## config.mk

```make
export PLATFORM = ihp-sg13g2
export DESIGN_NAME = gesture_sequencer
export DESIGN_NICKNAME = d
export VERILOG_FILES = /design/src/rtl/gesture_pkg.sv /design/src/rtl/sensor_debounce.sv /design/src/rtl/gesture_sequencer.sv
export SDC_FILE = /design/constraint.sdc
export NUM_CORES = 1
export LEC_CHECK = 0
export BUFFER_PORTS_ARGS = -buffer_cell sg13g2_buf_1
export CAP_MARGIN = 20
export CELL_PAD_IN_SITES_DETAIL_PLACEMENT = 1
export CELL_PAD_IN_SITES_GLOBAL_PLACEMENT = 2
export CORE_MARGIN = 24
export CORE_UTILIZATION = 40
export CTS_BUF_LIST = sg13g2_buf_8
export DETAILED_ROUTE_END_ITERATION = 12
export GPL_TIMING_DRIVEN = 1
export PLACE_DENSITY_LB_ADDON = 0.1
export SETUP_SLACK_MARGIN = 0.02
export SYNTH_ARGS = -nofsm -noshare
export SYNTH_HDL_FRONTEND = slang
export SYNTH_SLANG_ARGS = --single-unit
export TNS_END_PERCENT = 100
```

## constraint.sdc

```tcl
create_clock -name clk_50mhz -period 4.15 [get_ports clk_50mhz]
set_input_delay 0.83 -clock clk_50mhz [delete_from_list [all_inputs] [get_ports clk_50mhz]]
set_output_delay 0.83 -clock clk_50mhz [all_outputs]
set_load 0.02 [all_outputs]
```

## src/rtl/gesture_pkg.sv

```systemverilog
// Shared types and constants for the gesture sequencing controller.
// Imported by the sequencer top and its testbench-facing logic.
package gesture_pkg;

    localparam int GESTURE_W = 4;

    localparam logic [GESTURE_W-1:0] GESTURE_NONE = 4'h0;

    typedef enum logic [1:0] {
        IDLE,
        ACTIVE,
        HOLD
    } seq_state_t;

endpackage

```

## src/rtl/sensor_debounce.sv

```systemverilog
// Two-flop synchroniser plus per-bit stability counter.
// A bit is accepted once it has differed from the clean value for DB_CYCLES.
module sensor_debounce #(
    parameter int WIDTH     = 4,
    parameter int DB_CYCLES = 500_000
) (
    input  logic             clk_i,
    input  logic             rst_ni,
    input  logic [WIDTH-1:0] raw_i,
    output logic [WIDTH-1:0] clean_o
);

    localparam int CW = $clog2(DB_CYCLES + 1);
    localparam logic [CW-1:0] DB_MAX = CW'(DB_CYCLES);

    logic [WIDTH-1:0] meta_q;
    logic [WIDTH-1:0] sync_q;
    logic [WIDTH-1:0] clean_q;
    logic [WIDTH-1:0] clean_d;
    logic [CW-1:0]    cnt_q [WIDTH];
    logic [CW-1:0]    cnt_d [WIDTH];

    // Per bit: restart while in agreement, accept after a full stable run.
    always_comb begin
        clean_d = clean_q;
        for (int i = 0; i < WIDTH; i++) begin
            cnt_d[i] = cnt_q[i] + CW'(1);
            if (sync_q[i] == clean_q[i]) begin
                cnt_d[i] = '0;
            end else if (cnt_q[i] == DB_MAX) begin
                clean_d[i] = sync_q[i];
                cnt_d[i]   = '0;
            end
        end
    end

    // Synchroniser, clean value and counter registers.
    always_ff @(posedge clk_i or negedge rst_ni) begin
        if (!rst_ni) begin
            meta_q  <= '0;
            sync_q  <= '0;
            clean_q <= '0;
            for (int i = 0; i < WIDTH; i++) begin
                cnt_q[i] <= '0;
            end
        end else begin
            meta_q  <= raw_i;
            sync_q  <= meta_q;
            clean_q <= clean_d;
            for (int i = 0; i < WIDTH; i++) begin
                cnt_q[i] <= cnt_d[i];
            end
        end
    end

    assign clean_o = clean_q;

endmodule

```

## src/rtl/gesture_sequencer.sv

```systemverilog
// Sequences the gesture FSM: sample enables while a gesture is in progress,
// holds each recognised code for the display, then clears the FSM.
module gesture_sequencer
    import gesture_pkg::*;
#(
    parameter int TICK_DIV   = 50_000_000,
    parameter int DB_CYCLES  = 500_000,
    parameter int HOLD_TICKS = 3,
    parameter int IDLE_TICKS = 2
) (
    input  logic                 clk_50mhz,
    input  logic                 rst_n,
    input  logic [GESTURE_W-1:0] sw,
    input  logic [GESTURE_W-1:0] gesture_code,
    output logic [GESTURE_W-1:0] sensor_clean,
    output logic                 sample_en,
    output logic                 fsm_clr,
    output logic [GESTURE_W-1:0] disp_code,
    output logic                 disp_valid
);

    localparam int PW = $clog2(TICK_DIV);
    localparam int HW = $clog2(HOLD_TICKS + 1);
    localparam int IW = $clog2(IDLE_TICKS + 1);

    localparam logic [PW-1:0] PRESC_MAX = PW'(TICK_DIV - 1);
    localparam logic [HW-1:0] HOLD_MAX  = HW'(HOLD_TICKS);
    localparam logic [IW-1:0] IDLE_MAX  = IW'(IDLE_TICKS);

    seq_state_t           state_q, state_d;
    logic [PW-1:0]        presc_q, presc_d;
    logic [HW-1:0]        hold_q, hold_d;
    logic [IW-1:0]        idle_q, idle_d;
    logic                 sample_q, sample_d;
    logic                 clr_q, clr_d;
    logic                 look_q, look_d;
    logic [GESTURE_W-1:0] code_q, code_d;
    logic                 valid_q, valid_d;
    logic                 tick;
    logic                 any_sensor;

    sensor_debounce #(
        .WIDTH     (GESTURE_W),
        .DB_CYCLES (DB_CYCLES)
    ) u_debounce (
        .clk_i   (clk_50mhz),
        .rst_ni  (rst_n),
        .raw_i   (sw),
        .clean_o (sensor_clean)
    );

    assign tick       = (presc_q == PRESC_MAX);
    assign any_sensor = (sensor_clean != '0);

    // Next state, counters and registered strobes/display outputs.
    always_comb begin
        state_d  = state_q;
        presc_d  = tick ? '0 : presc_q + PW'(1);
        hold_d   = hold_q;
        idle_d   = idle_q;
        sample_d = 1'b0;
        clr_d    = 1'b0;
        look_d   = sample_q;
        code_d   = code_q;
        valid_d  = valid_q;
        unique case (state_q)
            IDLE: begin
                presc_d = '0;
                hold_d  = '0;
                idle_d  = '0;
                if (any_sensor) begin
                    state_d = ACTIVE;
                end
            end
            ACTIVE: begin
                if (look_q && gesture_code != GESTURE_NONE) begin
                    state_d = HOLD;
                    code_d  = gesture_code;
                    valid_d = 1'b1;
                    hold_d  = '0;
                    idle_d  = '0;
                end else if (tick) begin
                    if (any_sensor) begin
                        idle_d   = '0;
                        sample_d = 1'b1;
                    end else if (idle_q + IW'(1) == IDLE_MAX) begin
                        idle_d  = '0;
                        clr_d   = 1'b1;
                        state_d = IDLE;
                    end else begin
                        idle_d   = idle_q + IW'(1);
                        sample_d = 1'b1;
                    end
                end
            end
            HOLD: begin
                if (tick) begin
                    if (hold_q + HW'(1) == HOLD_MAX) begin
                        hold_d  = '0;
                        clr_d   = 1'b1;
                        valid_d = 1'b0;
                        code_d  = GESTURE_NONE;
                        state_d = any_sensor ? ACTIVE : IDLE;
                    end else begin
                        hold_d = hold_q + HW'(1);
                    end
                end
            end
            default: begin
                state_d = IDLE;
            end
        endcase
    end

    // State and output registers; reset drops the display immediately.
    always_ff @(posedge clk_50mhz or negedge rst_n) begin
        if (!rst_n) begin
            state_q  <= IDLE;
            presc_q  <= '0;
            hold_q   <= '0;
            idle_q   <= '0;
            sample_q <= 1'b0;
            clr_q    <= 1'b0;
            look_q   <= 1'b0;
            code_q   <= GESTURE_NONE;
            valid_q  <= 1'b0;
        end else begin
            state_q  <= state_d;
            presc_q  <= presc_d;
            hold_q   <= hold_d;
            idle_q   <= idle_d;
            sample_q <= sample_d;
            clr_q    <= clr_d;
            look_q   <= look_d;
            code_q   <= code_d;
            valid_q  <= valid_d;
        end
    end

    assign sample_en  = sample_q;
    assign fsm_clr    = clr_q;
    assign disp_code  = code_q;
    assign disp_valid = valid_q;

endmodule

```

# Word level (Yosys, flattened, before mapping)
# Index checks and enable logic that the tools add are counted.
# W data, S select, Z words.
[word_totals] regBits=128 out_inout_bits=11 input_bits=10 elab_cells=113
[op_classes] bitwise=4 n_addsub=7 n_reduce_logical=15 n_eq_ne=20 muxes=48
[ops] op="$mux W19" n=8
[ops] op="$add A19 B1 Y19 const B" n=4
[ops] op="$eq A19 B19 Y1 const B" n=4
[ops] op="$mux W26" n=2
[ops] op="$mux W2" n=14
[ops] op="$add A26 B1 Y26 const B" n=1
[ops] op="$eq A26 B26 Y1 const B" n=1
[ops] op="$mux W1" n=15
[ops] op="$mux W4" n=3
[ops] op="$pmux W2 S3" n=2
[ops] op="$reduce_and A2 Y1" n=5
[ops] op="$ne A3 B3 Y1 const B" n=3
[ops] op="$ne A2 B2 Y1 const B" n=4
[ops] op="$pmux W4 S2" n=1
[ops] op="$reduce_bool A4 Y1" n=2
[ops] op="$eq A2 B2 Y1 const B" n=3
[ops] op="$reduce_and A6 Y1" n=1
[ops] op="$add A2 B1 Y2 const B" n=2
[ops] op="$eq A1 B1 Y1" n=4
[ops] op="$not A1 Y1" n=4
[ops] op="$pmux W1 S2" n=2
[ops] op="$pmux W2 S2" n=1
[ops] op="$reduce_and A4 Y1" n=1
[ops] op="$reduce_bool A2 Y1" n=2
[ops] op="5 further kinds" n=5

# Depth between registers and ports, before layout
# Gate-level depths: netlist of the first run.
[logic_depth] ltp_word=7 ltp_mapped=9

# Cells and area by module
# A second synthesis of the first run with hierarchy kept.
[hier_totals] hier_cells=655 hier_area_um2=11686.6
[by_module_without_submodules] mod="sensor_debounce" n_inst=1 area_each_um2=8119.4 cells_per_inst=456
[by_module_without_submodules] mod="gesture_sequencer" n_inst=1 area_each_um2=3567.1 cells_per_inst=199

# Worst setup path before layout of the first run
# No wires, ideal clock.
[synth_path] kind="input to register" start="in gesture_code[2]" end="reg hold_q[1]" setup_slack_ps=2549 stages=6 arrival_time_ps=1484 path_buffers=1 required_ps=4033 cell_sequence="or4_1 > and3_1 > buf_1 > nand2b_1 > o21ai_1 > a21o_1"
[synth_between] elab_chain_len=4
[synth_rtl] element="from (decl)" line_no="gesture_sequencer.sv:14" text="input logic [GESTURE_W-1:0] gesture_code,"
[synth_rtl] element="$reduce_bool A4 Y1" line_no="gesture_sequencer.sv:76" text="if (look_q && gesture_code != GESTURE_NONE) begin"
[synth_rtl] element="$logic_and A1 B1 Y1" line_no="gesture_sequencer.sv:76"
[synth_rtl] element="$ne A2 B2 Y1 (no source line)"
[synth_rtl] element="$reduce_and A3 Y1 (no source line)"
[synth_rtl] element="to (signal assigned)" line_no="gesture_sequencer.sv:130" text="hold_q <= hold_d;"
[synth_rtl] element="to (decl)" line_no="gesture_sequencer.sv:32" text="logic [HW-1:0] hold_q, hold_d;"
# Every way passes these cells.
# A chain may end at the register's enable or synchronous reset.

# Worst setup path in the final report of the first run
[layout_path] start="reg presc_q[0]" end="reg presc_q[25]"
[layout_between] elab_chain_len=3 elab_cells_between_ends=4 classes_between="add/sub (1); eq/ne (1); mux (2)"
[layout_rtl] element="from (decl)" line_no="gesture_sequencer.sv:31" text="logic [PW-1:0] presc_q, presc_d;"
[layout_rtl] element="from (signal assigned)" line_no="gesture_sequencer.sv:129" text="presc_q <= presc_d;"
[layout_rtl] element="$add A26 B1 Y26 or $eq A26 B26 Y1 (tied branches)" line_no="gesture_sequencer.sv:58, gesture_sequencer.sv:52"
[layout_rtl] element="$mux W26 *" line_no="gesture_sequencer.sv:58" text="presc_d = tick ? '0 : presc_q + PW'(1);"
[layout_rtl] element="$mux W26 *" line_no="gesture_sequencer.sv:66" text="unique case (state_q)"
[layout_rtl] element="named net presc_d[25]" line_no="gesture_sequencer.sv:31"
# Mark *: on every way through the listed nets, which the timed path passes. The rest lies on a longest branch.

==> flow_summary_export.csv, run 1 <==
group,metric,value,unit
outcome,status,"finished with violations",
outcome,violations,"max-fanout violations",
sta,hold_violations,0,
cts,clock_sinks,128,
logic_synthesis,synth_area_leader_cell,"dfrbpq_1",
critical_path,timing.rr.end,"presc_q[25]$_DFF_PN0_",
floorplanning,nWellTaps,0,
sta,report.final.slew_viol_count,0,
cells_and_area,areaGrowthSynthToFinish,9.75,%
cts,cts_resized,0,
cts,cts_setup_buffers,0,
critical_path,crit_start,"presc_q[0]$_DFF_PN0_",
critical_path,startpoint_type,"flip-flop",
global_routing,grt_pass1_vias,4860,
logic_synthesis,ys_warn_count,1,
drt,detail_route.iter0.violations,164,
cells_and_area,diodes,0,
sta,setup_violations,0,
floorplanning,ios,21,
drt,wl,18700,um
placement,gp_congestion,0.467,
floorplanning,rows,44,
cts,postCtsHoldBufs,0,
power,power,3000,uW
critical_path,critPathArrivalTime,2.05,ns
logic_synthesis,synthCells,634,
cts,numCtsBuffers,49,
cts,root_buffer,"buf_8",
floorplanning,die_h,217,um
logic_synthesis,yosysSeqAreaShare,0.550,
logic_synthesis,ys_top_cells_by_count,"dfrbpq_1 (128), nor2_1 (116), xor2_1 (53)",
power,leakagePower,0.976,uW
cells_and_area,drive_gt1_frac,0.0896,
floorplanning,initial_core_util,0.407,
global_routing,grt_pass1_wl,30800,um
global_routing,track_usage,0.0548,
logic_synthesis,yosysTopAreaCellShare,0.550,
global_routing,grt_max_degree,17,
drt,ant_nets,0,
drt,drc_errors,0,
global_routing,overflow,0,
drt,dr.pass1.iters,5,
cells_and_area,fillers,1838,
sta,rsz0062_at_grt,"false",
sta,tightest_slew,0.416,ns
power,ir_worst_vdd,0.00809,V
placement,hpwlAfterDp,13500,um
sta,finalClockSkew,0.00549,ns
cts,htree_levels,5,
sta,max_clock_freq,535,MHz
min_path,hp-class,"reg2reg",
drt,avgViaCountPerCell,6.36,
critical_path,required,4.33,ns
cells_and_area,multi_input_area,4630,sq um
floorplanning,coreArea,28000,sq um
sta,slew_headroom,0.834,
flow_run,max_cap_viol_count,0,
cts,cts_tree,"done",
floorplanning,fp.dieW,217,um
logic_synthesis,syn_area_per_cell,18.0,sq um
cells_and_area,final_util,0.447,
cts,clk_pin_slew,0.03,ns
sta,fin_setup_tns,0,ns
logic_synthesis,ys.flop_type,"dfrbpq_1",
logic_synthesis,syn-num-nets,644,
critical_path,r2r.worst_path.cells,6,
cts,clk_path_buf_depth,3,
placement,io_buffers,20,
critical_path,worstSetupPathType,"reg2reg",
cells_and_area,finalNetCount,704,
critical_path,reg2reg_from,"presc_q[0]$_DFF_PN0_",
cells_and_area,ff_latch_area,6270,sq um
logic_synthesis,ys_top_cells_by_area,"dfrbpq_1 (55%), nor2_1 (7.4%), xor2_1 (6.7%), xnor2_1 (5.7%), nand4_1 (3.1%)",
cts,insertion_delay,0.30,ns
critical_path,crit_path_end_kind,"flip-flop",
critical_path,crit_end,"presc_q[25]$_DFF_PN0_",
sta,min_period,1.87,ns
logic_synthesis,ys_ff_latch,128,
critical_path,worst-path-max-fanout,8,
global_routing,grt_antenna_before_repair,0,
logic_synthesis,yosysMostFrequentCell,"dfrbpq_1",
sta,timing.final.crit_share,0.450,
drt,wl_per_cell,27.1,um
logic_synthesis,synth_cell_type_count,29,
drt,vias,4398,
critical_path,reg2reg_slack,2.28,ns
logic_synthesis,netlist_area,11400,sq um
power,power_density,239,nW/um^2
floorplanning,dieArea,47000,sq um
sta,drv_fanout,1,
registers in the layout, indices dropped and copies added (netlist names), 2 cells and up:
signal,flops
presc_q,26
state_q,2
u_debounce.sync_q,4
u_debounce.meta_q,4
idle_q,2
disp_code,4
u_debounce.clean_o,4
hold_q,2
u_debounce.cnt_q,76
metrics by stage:
stage          std cells  instance area [sq um]  hold WS (ns)  setup slack (ns)
6_report             692                  12500         0.187              2.28
3_5_place_dp         643                  11400         0.186              2.03
5_1_grt              692                  12500         0.188              2.10
2_1_floorplan        634                  11400         0.184              2.55
4_1_cts              692                  12500         0.186              2.25
3_3_place_gp         643                  11400         0.184              2.08
per-layer routing:
layer   GRT usage  routed length [um]
Metal5          0                   0
Metal2      0.140               10500
Metal3     0.0855                8090
Metal4          0                 151
final cells by class:
type                            count  share of cell area
Inverter                           19             0.00826
Sequential cell                   128               0.501
Timing Repair Buffer               49              0.0284
Clock buffer                       49              0.0923
Multi-Input combinational cell    447               0.370
worst min-delay path by stage:
stage	cells past startpoint	startpoint	to
finish	0	u_debounce.meta_q[2]$_DFF_PN0_	u_debounce.sync_q[2]$_DFF_PN0_
global route	0	u_debounce.meta_q[2]$_DFF_PN0_	u_debounce.sync_q[2]$_DFF_PN0_
CTS	0	u_debounce.meta_q[2]$_DFF_PN0_	u_debounce.sync_q[2]$_DFF_PN0_
detailed placement	0	u_debounce.meta_q[0]$_DFF_PN0_	u_debounce.sync_q[0]$_DFF_PN0_
global placement	0	u_debounce.meta_q[1]$_DFF_PN0_	u_debounce.sync_q[1]$_DFF_PN0_
floorplan	0	u_debounce.meta_q[0]$_DFF_PN0_	u_debounce.sync_q[0]$_DFF_PN0_
worst max-delay path: stages (launching register included):
cell and delay, ns:
dfrbpq_1 0.23, and4_1 0.29, nand4_1 0.23, nor4_2 0.41
or2_1 0.28, buf_1 0.22, nor2_1 0.08
where the power goes:
group / switching (uW) / internal (uW)
Combinational: 28.6 / 11.8
Sequential: 9.19 / 1680
Clock: 402 / 861
Total: 440 / 2560
cell families after synthesis:
| logic type | after synthesis | synth area share |
|---|---|---|
| simple gates | 318 | 0.251 |
| buf+inv | 59 | 0.0441 |
| xor+xnor | 98 | 0.125 |
| compound gates | 26 | 0.0223 |
| flops | 128 | 0.550 |
| mux | 5 | 0.00795 |
cells in the final DEF (no fill, tap or decap):
master | synthesis | layout
nor2b_1 | 5 | 5
xor2_1 | 53 | 53
inv_1 | 19 | 19
buf_8 | 3 | 49
a21oi_1 | 13 | 13
mux2_1 | 5 | 5
a21o_1 | 5 | 5
nand4_1 | 33 | 33
xnor2_1 | 45 | 45
nand3_1 | 35 | 35
nor2_2 | 11 | 11
nand2b_1 | 14 | 14
and3_1 | 6 | 6
nor4_1 | 20 | 20
nor3_1 | 18 | 18
buf_1 | 33 | 49
and4_1 | 10 | 10
nor2_1 | 116 | 116
and2_1 | 6 | 6
dfrbpq_1 | 128 | 128
nor4_2 | 2 | 2
or4_1 | 3 | 3
nand3b_1 | 2 | 2
or3_1 | 2 | 2
nand2_1 | 32 | 32
o21ai_1 | 8 | 8
or2_1 | 3 | 3
Note: power is estimated with default switching activity, not from simulation.
==> inputs of run 2 (changes only) <==
Settings changed: ABC_AREA set to 1.
Clock period 4.15 ns to 1.95 ns, I/O delays scaled along.
==> run 2 against run 1 <==
Effect of this change:
- the run still ends with max-fanout violations unresolved
- total power grew 110%
- die area shrank 6.1%
- clock-buffer cell count is the same
- final cell count grew 9.8%
- sequential power grew 110%
- hold slack lost 0.017 ns
- non-clock buffer count grew 30
- sequential share of layout area grew 1.1 points
- clock skew is essentially flat
- combinational power grew 120%
- final area shrank 2.1%
- synthesized area shrank 7.8%
- highest routed layer unchanged
==> flow_summary_export.csv, run 2 <==
group,metric,value,unit
placement,io_buffers,20,
critical_path,timing.rr.end,"u_debounce.cnt_q[56]$_DFF_PN0_",
logic_synthesis,synth_cell_type_count,28,
flow_run,max_cap_viol_count,0,
sta,timing.final.crit_share,0.922,
sta,drv_fanout,1,
power,ir_worst_vdd,0.00769,V
floorplanning,initial_core_util,0.409,
logic_synthesis,synth_area_leader_cell,"dfrbpq_1",
critical_path,r2r.worst_path.cells,14,
floorplanning,fp.dieW,210,um
critical_path,worstSetupPathType,"reg2reg",
cts,htree_levels,5,
cts,root_buffer,"buf_8",
power,power,6370,uW
logic_synthesis,netlist_area,10500,sq um
logic_synthesis,ys_top_cells_by_count,"dfrbpq_1 (128), nor2_1 (123), inv_1 (101)",
cts,clock_sinks,128,
logic_synthesis,ys.flop_type,"dfrbpq_1",
sta,min_period,1.80,ns
cells_and_area,final_cell_mix,"dfrbpq_1 (128), nor2_1 (122), inv_1 (101)",
power,power_density,519,nW/um^2
logic_synthesis,yosysSeqAreaShare,0.597,
sta,rsz0062_at_grt,"true",
sta,max_clock_freq,556,MHz
outcome,violations,"max-fanout violations",
sta,finalClockSkew,0.00598,ns
floorplanning,rows,42,
cells_and_area,finalNonFillerCells,760,
outcome,status,"finished with violations",
cells_and_area,areaGrowthSynthToFinish,16.6,%
placement,placedCellCount,683,
drt,vias,4526,
cts,insertion_delay,0.30,ns
min_path,min_delay_path_depth,1,
cts,clk_pin_slew,0.02,ns
critical_path,worstPathCellList,"nand3_1 -> nor3_2 -> nand2_2 -> nor2b_2 -> nand2_2 -> nor2b_2 -> nand2_1 -> nor2b_2 -> nand3_1 -> nor3_2 -> buf_1 -> nand3_1 -> nand2_1 -> a21oi_1",
cells_and_area,multi_input_area,3660,sq um
cells_and_area,finalNetCount,772,
drt,wl,17300,um
global_routing,grt_pass1_wl,28300,um
placement,pre_cts_slack,0.0848,ns
critical_path,worst-path-max-fanout,4,
sta,setup_violations,0,
drt,metal3_length,7810,um
cells_and_area,largest_reg_flops,76,
logic_synthesis,synthCells,638,
sta,worst_slack,0.152,ns
critical_path,reg2reg_from,"u_debounce.cnt_q[38]$_DFF_PN0_",
floorplanning,nWellTaps,0,
global_routing,grt_antenna_before_repair,0,
drt,detail_route.iter0.violations,85,
cells_and_area,final_common_cell,"dfrbpq_1",
global_routing,grt_max_degree,17,
critical_path,max_stage_delay,0.21,ns
logic_synthesis,syn_area_per_cell,16.5,sq um
logic_synthesis,yosysTopAreaCellShare,0.597,
sta,slew_headroom,0.893,
floorplanning,die_h,210,um
sta,hold_violations,0,
drt,avgViaCountPerCell,5.96,
floorplanning,coreArea,25700,sq um
critical_path,reg2reg_slack,0.15,ns
global_routing,global_route.usage.metal3,0.0901,
logic_synthesis,yosysMostFrequentCell,"dfrbpq_1",
placement,hpwlAfterDp,12200,um
global_routing,use_metal2,0.124,
min_path,hp-class,"in2reg",
global_routing,overflow,0,
cells_and_area,regMostFlops,"u_debounce.cnt_q",
critical_path,required,2.12,ns
cells_and_area,ff_latch_area,6270,sq um
min_path,hp-start,"sw[2]",
logic_synthesis,ys_top_cells_by_area,"dfrbpq_1 (60%), nor2_1 (8.5%), nor3_1 (7.9%), inv_1 (5.2%), nand2_1 (3.9%)",
critical_path,critPathBufInv,1,
cells_and_area,fillers,1746,
floorplanning,ios,21,
cts,cts_tree,"done",
drt,drc_errors,0,
critical_path,critPathSlowestCell,"dfrbpq_1",
cts,numCtsBuffers,49,
power,leakagePower,0.824,uW
logic_synthesis,ys_ff_latch,128,
cts,clk_path_buf_depth,3,
logic_synthesis,syn-num-nets,648,
logic_synthesis,ys_warn_count,1,
drt,wl_per_cell,22.7,um
global_routing,grt_pass1_vias,4859,
cts,postCtsHoldBufs,0,
drt,dr.pass1.iters,4,
sta,fin_setup_tns,0,ns
critical_path,startpoint_type,"flip-flop",
critical_path,crit_family,"simple AND/OR/NAND/NOR gates",
cells_and_area,largestRegisters,"u_debounce.cnt_q: 76 flops, presc_q: 26 flops",
drt,drt-metal2-wl,9390,um
critical_path,crit_path_end_kind,"flip-flop",
global_routing,track_usage,0.0527,
cells_and_area,drive_gt1_frac,0.126,
cells_and_area,diodes,0,
sta,report.final.slew_viol_count,0,
global_routing,grt_most_used_layer,"Metal2",
floorplanning,dieArea,44100,sq um
critical_path,critPathArrivalTime,1.97,ns
drt,ant_nets,0,
sta,tightest_slew,0.269,ns
min_path,hold_end,"u_debounce.meta_q[2]$_DFF_PN0_",
drt,dr_wl_metal4,68,um
placement,gp_congestion,0.503,
global_routing,metal4_usage,0,
-- run 2: cell count changes after synthesis, moves of 11 or more --
cell / before / now
xnor2_1: 45 / 4
nor3_1: 18 / 91
nand2b_1: 14 / 3
nand4_1: 33 / 13
nand3_1: 35 / 23
inv_1: 19 / 101
buf_1: 33 / 5
nand2_1: 32 / 57
nor3_2: 0 / 12
xor2_1: 53 / 4
-- run 2: final cells by class --
| type | count | area share |
|---|---|---|
| flip-flops and latches | 128 | 0.512 |
| multi-input cells | 402 | 0.299 |
| repair buffers | 79 | 0.0491 |
| inverters | 102 | 0.0463 |
| clock buffers | 49 | 0.0943 |
-- run 2: metrics by stage --
stage	utilization	hold WS (ns)	cell area, sq um
global route	0.477	0.141	12300
floorplan	-	0.184	10500
CTS	0.468	0.150	12000
global placement	0.422	0.186	10900
finish	0.477	0.170	12300
detailed placement	0.422	0.185	10900
-- run 2: worst max-delay path by stage --
stage,slack (ns),startpoint,cells past startpoint,end
2_1_floorplan,0.32,presc_q[2]$_DFF_PN0_,12,presc_q[25]$_DFF_PN0_
3_3_place_gp,0.15,u_debounce.cnt_q[57]$_DFF_PN0_,13,u_debounce.cnt_q[75]$_DFF_PN0_
3_5_place_dp,0.08,u_debounce.cnt_q[57]$_DFF_PN0_,13,u_debounce.cnt_q[75]$_DFF_PN0_
4_1_cts,0.05,u_debounce.cnt_q[57]$_DFF_PN0_,13,u_debounce.cnt_q[75]$_DFF_PN0_
5_1_grt,-0.02,u_debounce.cnt_q[38]$_DFF_PN0_,14,u_debounce.cnt_q[56]$_DFF_PN0_
6_report,0.15,u_debounce.cnt_q[38]$_DFF_PN0_,14,u_debounce.cnt_q[56]$_DFF_PN0_
-- run 2: timing repair --
action / 4_1_cts / 5_1_grt
setup buffers: 0 / 28
setup endpoints to repair: 0 / 19
resized for setup: 0 / 12
-- run 2: kinds of logic (layout without fill, tap and decap cells) --
logic type	count (synthesis)	in the layout	synth area share
AO/OA/AOI/OAI	21	21	0.0193
buffers and inverters	108	230	0.0589
XOR/XNOR	8	8	0.0110
AND/OR/NAND/NOR	369	369	0.307
multiplexers	4	4	0.00690
flip-flops	128	128	0.597
-- run 2: layer usage --
metal   vias up  part of all wire
Metal3       17              0.45
Metal5        -                 0
Metal1     2427                 -
Metal4        0            0.0039
Metal2     2082              0.54
-- run 2: power by group --
group | internal [uW] | switching, uW
combinational | 22.8 | 64.3
clock | 1830 | 858
sequential | 3580 | 10.7
total | 5430 | 933
